File: src/rtl/dmem_arbiter.sv
// Two-port (CPU/DMA) round-robin arbiter in front of a single-ported data memory.
// Each transaction runs IDLE -> ACCESS -> RESP; all port and memory-side outputs are registered.
module dmem_arbiter #(
  parameter int unsigned MEM_BYTES = 64
) (
  input  logic        clk,
  input  logic        reset,
  input  logic        a_req,
  input  logic        a_we,
  input  logic        a_bh,
  input  logic [15:0] a_addr,
  input  logic [15:0] a_wdata,
  output logic        a_gnt,
  output logic        a_done,
  output logic        a_err,
  output logic [15:0] a_rdata,
  input  logic        b_req,
  input  logic        b_we,
  input  logic        b_bh,
  input  logic [15:0] b_addr,
  input  logic [15:0] b_wdata,
  output logic        b_gnt,
  output logic        b_done,
  output logic        b_err,
  output logic [15:0] b_rdata,
  output logic [15:0] mem_addr,
  output logic [15:0] mem_wdata,
  output logic        mem_read,
  output logic        mem_write,
  output logic        mem_bh,
  input  logic [15:0] mem_rdata,
  output logic        busy
);

  typedef enum logic [1:0] {StIdle, StAccess, StResp} state_e;

  localparam logic [16:0] MemBytes = 17'(MEM_BYTES);

  state_e      state_q, state_d;
  logic        prio_q, prio_d;  // 0: A owns priority, 1: B owns priority
  logic        err_q, err_d;
  logic        a_gnt_q, a_gnt_d, b_gnt_q, b_gnt_d;
  logic        a_done_q, a_done_d, b_done_q, b_done_d;
  logic        a_err_q, a_err_d, b_err_q, b_err_d;
  logic [15:0] a_rdata_q, a_rdata_d, b_rdata_q, b_rdata_d;
  logic [15:0] mem_addr_q, mem_addr_d, mem_wdata_q, mem_wdata_d;
  logic        mem_read_q, mem_read_d, mem_write_q, mem_write_d, mem_bh_q, mem_bh_d;

  logic        pick_b;
  logic        sel_we, sel_bh, sel_err;
  logic [15:0] sel_addr, sel_wdata;
  logic [15:0] cap_rdata;

  assign pick_b    = b_req & (~a_req | prio_q);
  assign sel_we    = pick_b ? b_we    : a_we;
  assign sel_bh    = pick_b ? b_bh    : a_bh;
  assign sel_addr  = pick_b ? b_addr  : a_addr;
  assign sel_wdata = pick_b ? b_wdata : a_wdata;

  // Last byte touched must lie inside the memory; odd halfword alignment is fine.
  assign sel_err = sel_bh ? (({1'b0, sel_addr} + 17'd2) > MemBytes)
                          : (({1'b0, sel_addr} + 17'd1) > MemBytes);

  // mem_read_q is already low for writes and errored accesses.
  assign cap_rdata = !mem_read_q ? 16'h0000 :
                     mem_bh_q    ? mem_rdata : {8'h00, mem_rdata[7:0]};

  always_comb begin
    state_d     = state_q;
    prio_d      = prio_q;
    err_d       = err_q;
    a_gnt_d     = 1'b0;
    b_gnt_d     = 1'b0;
    a_done_d    = 1'b0;
    b_done_d    = 1'b0;
    a_err_d     = 1'b0;
    b_err_d     = 1'b0;
    a_rdata_d   = a_rdata_q;
    b_rdata_d   = b_rdata_q;
    mem_addr_d  = 16'h0000;
    mem_wdata_d = 16'h0000;
    mem_read_d  = 1'b0;
    mem_write_d = 1'b0;
    mem_bh_d    = 1'b0;

    unique case (state_q)
      StIdle: begin
        if (a_req || b_req) begin
          state_d     = StAccess;
          prio_d      = ~pick_b;
          err_d       = sel_err;
          a_gnt_d     = ~pick_b;
          b_gnt_d     = pick_b;
          mem_addr_d  = sel_addr;
          mem_wdata_d = sel_wdata;
          mem_bh_d    = sel_bh;
          mem_write_d = sel_we & ~sel_err;
          mem_read_d  = ~sel_we & ~sel_err;
        end
      end
      StAccess: begin
        state_d = StResp;
        if (a_gnt_q) begin
          a_done_d  = 1'b1;
          a_err_d   = err_q;
          a_rdata_d = cap_rdata;
        end
        if (b_gnt_q) begin
          b_done_d  = 1'b1;
          b_err_d   = err_q;
          b_rdata_d = cap_rdata;
        end
      end
      StResp: state_d = StIdle;
      default: state_d = StIdle;
    endcase
  end

  // Asynchronous reset also kills mem_write before the memory's falling-edge write.
  always_ff @(posedge clk or posedge reset) begin
    if (reset) begin
      state_q     <= StIdle;
      prio_q      <= 1'b0;
      err_q       <= 1'b0;
      a_gnt_q     <= 1'b0;
      b_gnt_q     <= 1'b0;
      a_done_q    <= 1'b0;
      b_done_q    <= 1'b0;
      a_err_q     <= 1'b0;
      b_err_q     <= 1'b0;
      a_rdata_q   <= 16'h0000;
      b_rdata_q   <= 16'h0000;
      mem_addr_q  <= 16'h0000;
      mem_wdata_q <= 16'h0000;
      mem_read_q  <= 1'b0;
      mem_write_q <= 1'b0;
      mem_bh_q    <= 1'b0;
    end else begin
      state_q     <= state_d;
      prio_q      <= prio_d;
      err_q       <= err_d;
      a_gnt_q     <= a_gnt_d;
      b_gnt_q     <= b_gnt_d;
      a_done_q    <= a_done_d;
      b_done_q    <= b_done_d;
      a_err_q     <= a_err_d;
      b_err_q     <= b_err_d;
      a_rdata_q   <= a_rdata_d;
      b_rdata_q   <= b_rdata_d;
      mem_addr_q  <= mem_addr_d;
      mem_wdata_q <= mem_wdata_d;
      mem_read_q  <= mem_read_d;
      mem_write_q <= mem_write_d;
      mem_bh_q    <= mem_bh_d;
    end
  end

  assign a_gnt     = a_gnt_q;
  assign b_gnt     = b_gnt_q;
  assign a_done    = a_done_q;
  assign b_done    = b_done_q;
  assign a_err     = a_err_q;
  assign b_err     = b_err_q;
  assign a_rdata   = a_rdata_q;
  assign b_rdata   = b_rdata_q;
  assign mem_addr  = mem_addr_q;
  assign mem_wdata = mem_wdata_q;
  assign mem_read  = mem_read_q;
  assign mem_write = mem_write_q;
  assign mem_bh    = mem_bh_q;
  assign busy      = (state_q != StIdle);

endmodule

File: config.mk
export PLATFORM = ihp-sg13g2
export DESIGN_NAME = dmem_arbiter
export DESIGN_NICKNAME = d
export VERILOG_FILES = /design/src/rtl/dmem_arbiter.sv
export SDC_FILE = /design/constraint.sdc
export NUM_CORES = 1
export LEC_CHECK = 0
export ABC_AREA = 1
export CAP_MARGIN = 25
export CORE_ASPECT_RATIO = 1.5
export CORE_UTILIZATION = 61
export DETAILED_ROUTE_END_ITERATION = 8
export DONT_BUFFER_PORTS = 1
export PLACE_DENSITY_LB_ADDON = 0.2
export SLEW_MARGIN = 25
export SYNTH_ARGS = -nofsm -noshare
export SYNTH_HDL_FRONTEND = slang
export SYNTH_SLANG_ARGS = --single-unit
File: constraint.sdc
create_clock -name clk -period 5 [get_ports clk]
set_input_delay 0.5 -clock clk [delete_from_list [all_inputs] [get_ports clk]]
set_output_delay 0.5 -clock clk [all_outputs]
set_load 0.03 [all_outputs]
# Yosys cells after proc, flatten, opt, wreduce, memory -nomap -nowiden
# Cells that the tools add are included.
[word_totals] regBits=77 input_bits=88 output_inout_bits=74 word_cells=67
[op_classes] add_sub_neg=2 order_cmp=2 eq_ne=2 muxes=31 bitwise_logic=8 reduce_logical=6
[op_table] operator="$mux W16" n=8
[op_table] operator="$gt A17 B7 Y1 const B" n=2
[op_table] operator="$mux W1" n=21
[op_table] operator="$add A16 B1 Y17 const B" n=1
[op_table] operator="$add A16 B2 Y17 const B" n=1
[op_table] operator="$reduce_and A2 Y1" n=3
[op_table] operator="$not A1 Y1" n=4
[op_table] operator="$pmux W2 S2" n=1
[op_table] operator="$and A1 B1 Y1" n=3
[op_table] operator="$eq A2 B1 Y1 const B" n=1
[op_table] operator="$logic_not A2 Y1" n=1
[op_table] operator="$mux W2" n=1
[op_table] operator="$ne A2 B2 Y1 const B" n=1
[op_table] operator="$reduce_bool A2 Y1" n=1
[op_table] operator="$logic_or A1 B1 Y1" n=1
[op_table] operator="$or A1 B1 Y1" n=1

# Logic depth before layout (Yosys ltp)
[depth] depth_word=11 ltp_mapped=11 depth_no_buf=10

# Least setup slack after synthesis
# OpenSTA, ideal clock, no wires.
[synth_path] kind="input-to-reg" from="in a_req" to="reg err_q" setup_ns=0.118 arrival_time_ns=1.171 t_required_ns=4.882 setup_slack_ns=3.711 cell_stages=10 path_buffers=1 path_cell_list="nand2_2 -> nand2_2 -> buf_8 -> nand2_2 -> nand2_2 -> nand2_2 -> nor2b_1 -> nand3_1 -> nor2b_1 -> nor2b_1"
[synth_between] elab_chain_cells=7 word_cells_on_any_way=12 cone_classes="add/sub: 2; order compare: 2; mux: 3; bitwise: 3; reduce/logical: 2"
[synth_lines] item="start: declaration" line_no="8" rtl="input logic a_req,"
[synth_lines] item="$not A1 Y1" line_no="54" rtl="assign pick_b = b_req & (~a_req | prio_q);"
[synth_lines] item="$or A1 B1 Y1" line_no="54"
[synth_lines] item="$and A1 B1 Y1" line_no="54"
[synth_lines] item="$mux W16" line_no="57" rtl="assign sel_addr = pick_b ? b_addr : a_addr;"
[synth_lines] item="$add A16 B1 Y17 / $add A16 B2 Y17 (equally long branches)" line_no="62, 61"
[synth_lines] item="$gt A17 B7 Y1, on equally long branches" line_no="62, 61"
[synth_lines] item="$mux W1" line_no="61" rtl="assign sel_err = sel_bh ? (({1'b0, sel_addr} + 17'd2) > MemBytes)"
[synth_lines] item="end signal: assignment" line_no="141" rtl="err_q <= err_d;"
[synth_lines] item="end: declaration" line_no="41" rtl="logic err_q, err_d;"
# Parallel ways exist; a longest one is shown, timed or not.
# A chain may end at the register's enable or synchronous reset.

# Worst setup path after layout
[layout_path] from="reg prio_q" to="reg mem_wdata_q[9] (netlist: mem_wdata[9])"
[layout_between] elab_chain_cells=5
[layout_lines] item="start: declaration" line_no="40" rtl="logic prio_q, prio_d;"
[layout_lines] item="start signal: assignment" line_no="140" rtl="prio_q <= prio_d;"
[layout_lines] item="$or A1 B1 Y1" line_no="54"
[layout_lines] item="$and A1 B1 Y1" line_no="54"
[layout_lines] item="$mux W16" line_no="58" rtl="assign sel_wdata = pick_b ? b_wdata : a_wdata;"
[layout_lines] item="$mux W16" line_no="88" rtl="if (a_req || b_req) begin"
[layout_lines] item="$mux W16" line_no="86" rtl="unique case (state_q)"
[layout_lines] item="via mem_wdata_d[9]" line_no="46" rtl="logic [15:0] mem_addr_q, mem_addr_d, mem_wdata_q, mem_wdata_d;"
[layout_lines] item="end signal: assignment" line_no="151" rtl="mem_wdata_q <= mem_wdata_d;"
[layout_lines] item="end: declaration" line_no="46"
# The timed path passes the listed nets, and every way through them passes these cells.

==> impl_metrics.ini <==
[cts]
insertion_delay_ns = 0.33
numCtsBuffers = 17
cts-resized-gates = 0
cts_setup_buffers = 0
cts.sinks = 77
htreeDepth = 4
cts.reportedPaths.clkPinSlew_ns = 0.03
cts_tree = done
hold_buffers = 0
ctsRootBufferMaster = buf_4
cts_buffer_depth = 2

[final_layout]
stdcell_count = 368
drive_gt1_share_pct = 10.3
nets = 455
antenna_cells = 0
final_design_area_no_fill_sq_um = 6530
layout_commonest_cell = dfrbpq_1
layout.cells.most_common_list = dfrbpq_1 (77), a21oi_1 (55), inv_1 (50)
areaGrowthSynthToFinish_pct = 7.78

[global_route]
grt_pass1_wl_um = 17000
grt_antenna_before_repair = 0
first_global_vias = 2337
grt_max_degree = 17
overflow = 0
grt_usage_pct = 8.86

[sta]
hold_viol = 0
period_needed_ns = 1.55
fin_setup_tns_ns = 0
drv_slew = 0
skew_ns = 0.00487
max_freq_mhz = 646
worst_slew_pin_slew_ns = 0.264
layout_setup_ws_ns = 3.45
fanout_violations = 1
max_slew_margin_pct = 89.5
rsz0062_at_grt = no
setup_viol = 0
whs_ns = 0.270
fin_crit_sh_pct = 31.0

[power_and_ir_drop]
p_switching_mw = 0.545
powerDensity_nw_per_um2 = 305
clock_power_share_pct = 19.7
p_int_mw = 1.45
power_switching_share_pct = 27.3
leakagePower_nw = 227
combPwrFrac_pct = 11.6
seqPwrFrac_pct = 68.8
ir_drop_v = 0.00442

[routing]
firstDrtPassIters = 4
drtAntennaViolNets = 0
wirelength_um = 11300
wl_per_cell_um = 30.8
drt_iter0_markers = 83
vias_per_cell = 5.91
dr_total_vias = 2175
drcViolationCount = 0

[yosys]
yosys_warnings = 1
synth_top_area_cell = dfrbpq_1
synth.cell_area_sq_um = 6060
synth_cell_type_count = 22
synth_top_area_share_pct = 62.2
synth_nets = 421
ys_ff_latch = 77
synth_area_leaders = dfrbpq_1 (62%), a21oi_1 (8.2%), mux2_1 (4.8%)
synth.yosys.seq_area_share_pct = 62.2
synth_cells = 333
avgSynthCellArea_sq_um = 18.2

[run_status]
outcome = finished with violations
violations = fanout limit

[floorplan]
die_x_um = 116
start_util_pct = 63.8
die_area_sq_um = 18300
num_tap_cells = 0
coreArea_sq_um = 9510
die_height_um = 157
io_pins = 162
row_count = 31

[placement]
io_buffer_count = 0
dpl.hpwl_um = 9500
preCtsSetupSlack_ns = 3.20
gp_congestion = 0.592
dp.cells = 348
post_dp_cell_area_sq_um = 6130

[critical_path]
cp.arrival_ns = 1.75
critPathMaxFanout = 8
cp-start-kind = flop
worstSetupEndpointType = flop
critPathRequiredTime_ns = 5.20
worstSetupPathType = reg2reg

[flow_run]
maxCapViolCount = 0

[min_path]
hold_path_class = in2reg
## layout make-up
type / instances / area, sq um
Sequential cell: 77 / 3770
Clock buffer: 17 / 392
Inverter: 49 / 274
Clock inverter: 3 / 16.3
Multi-Input combinational cell: 190 / 1850
Timing Repair Buffer: 32 / 232
Fill cell: 431 / 2970
## per-layer routing
metal	up-vias	global-route usage, %	wire [um]
Metal5	-	0	0
Metal1	1196	-	-
Metal2	972	23.7	6510
Metal4	0	0	34
Metal3	7	13.3	4780
## worst paths after layout
check / from / cells after the start / endpoint / slack [ns]
worst max-delay path: prio_q$_DFFE_PP0P_ / 9 / mem_wdata[9]$_DFF_PP0_ / 3.45
worst min-delay path: a_wdata[10] / 2 / mem_wdata[10]$_DFF_PP0_ / 0.27
worst max register to register: prio_q$_DFFE_PP0P_ / 9 / mem_wdata[9]$_DFF_PP0_ / 3.45
worst min register to register: state_q[1]$_DFFE_PP0P_ / 1 / state_q[1]$_DFFE_PP0P_ / 0.29
max in group asynchronous: reset / 5 / state_q[0]$_DFFE_PP0P_ / 3.77
min in group asynchronous: reset / 1 / b_rdata[9]$_DFFE_PP0P_ / 0.35
## state kept, by name (all words and copies together), names as in the netlist
| name | cells |
|---|---|
| a_rdata | 16 |
| b_rdata | 16 |
| mem_addr | 16 |
| mem_wdata | 16 |
| state_q | 2 |
| a_done | 1 |
| a_err | 1 |
| a_gnt | 1 |
| b_done | 1 |
| b_err | 1 |
| b_gnt | 1 |
| err_q | 1 |
| mem_bh | 1 |
| mem_read | 1 |
| mem_write | 1 |
| prio_q | 1 |
## power groups by stage
stage          sequential [mW]  clock (mW)  combinational [mW]
2_1_floorplan             1.34           0               0.190
3_3_place_gp              1.38           0               0.222
3_5_place_dp              1.39           0               0.232
4_1_cts                   1.38       0.401               0.232
5_1_grt                   1.39       0.427               0.267
6_report                  1.37       0.392               0.230
## metrics by stage
step / power, mW / utilization (%)
global route: 2.08 / 68.7
CTS: 2.01 / 68.7
floorplan: 1.53 / -
finish: 1.99 / 68.7
detailed placement: 1.62 / 64.4
global placement: 1.61 / 64.4
## cell usage after synthesis, drive strengths merged
cell / n
a21o: 1
a21oi: 57
buf: 17
dfrbpq: 77
inv: 49
mux2: 16
nand2: 43
nand2b: 14
nand3: 8
nand3b: 1
nor2: 19
nor2b: 11
nor3: 2
o21ai: 18
## critical path: stages, from the launching register on
cell and delay, ns:
dfrbpq_1 0.20, inv_4 0.04, nand2_2 0.10, nand2_2 0.10, buf_1 0.17, buf_1 0.16
buf_1 0.17, buf_1 0.19, buf_1 0.20, a21oi_1 0.10
## logic make-up after synthesis
kind of cell / share of synthesized area, %
simple gates: 14.1
flops: 62.2
compound gates: 11.6
buf+inv: 7.30
mux: 4.79
No activity file was read; power rests on OpenSTA's default activity.
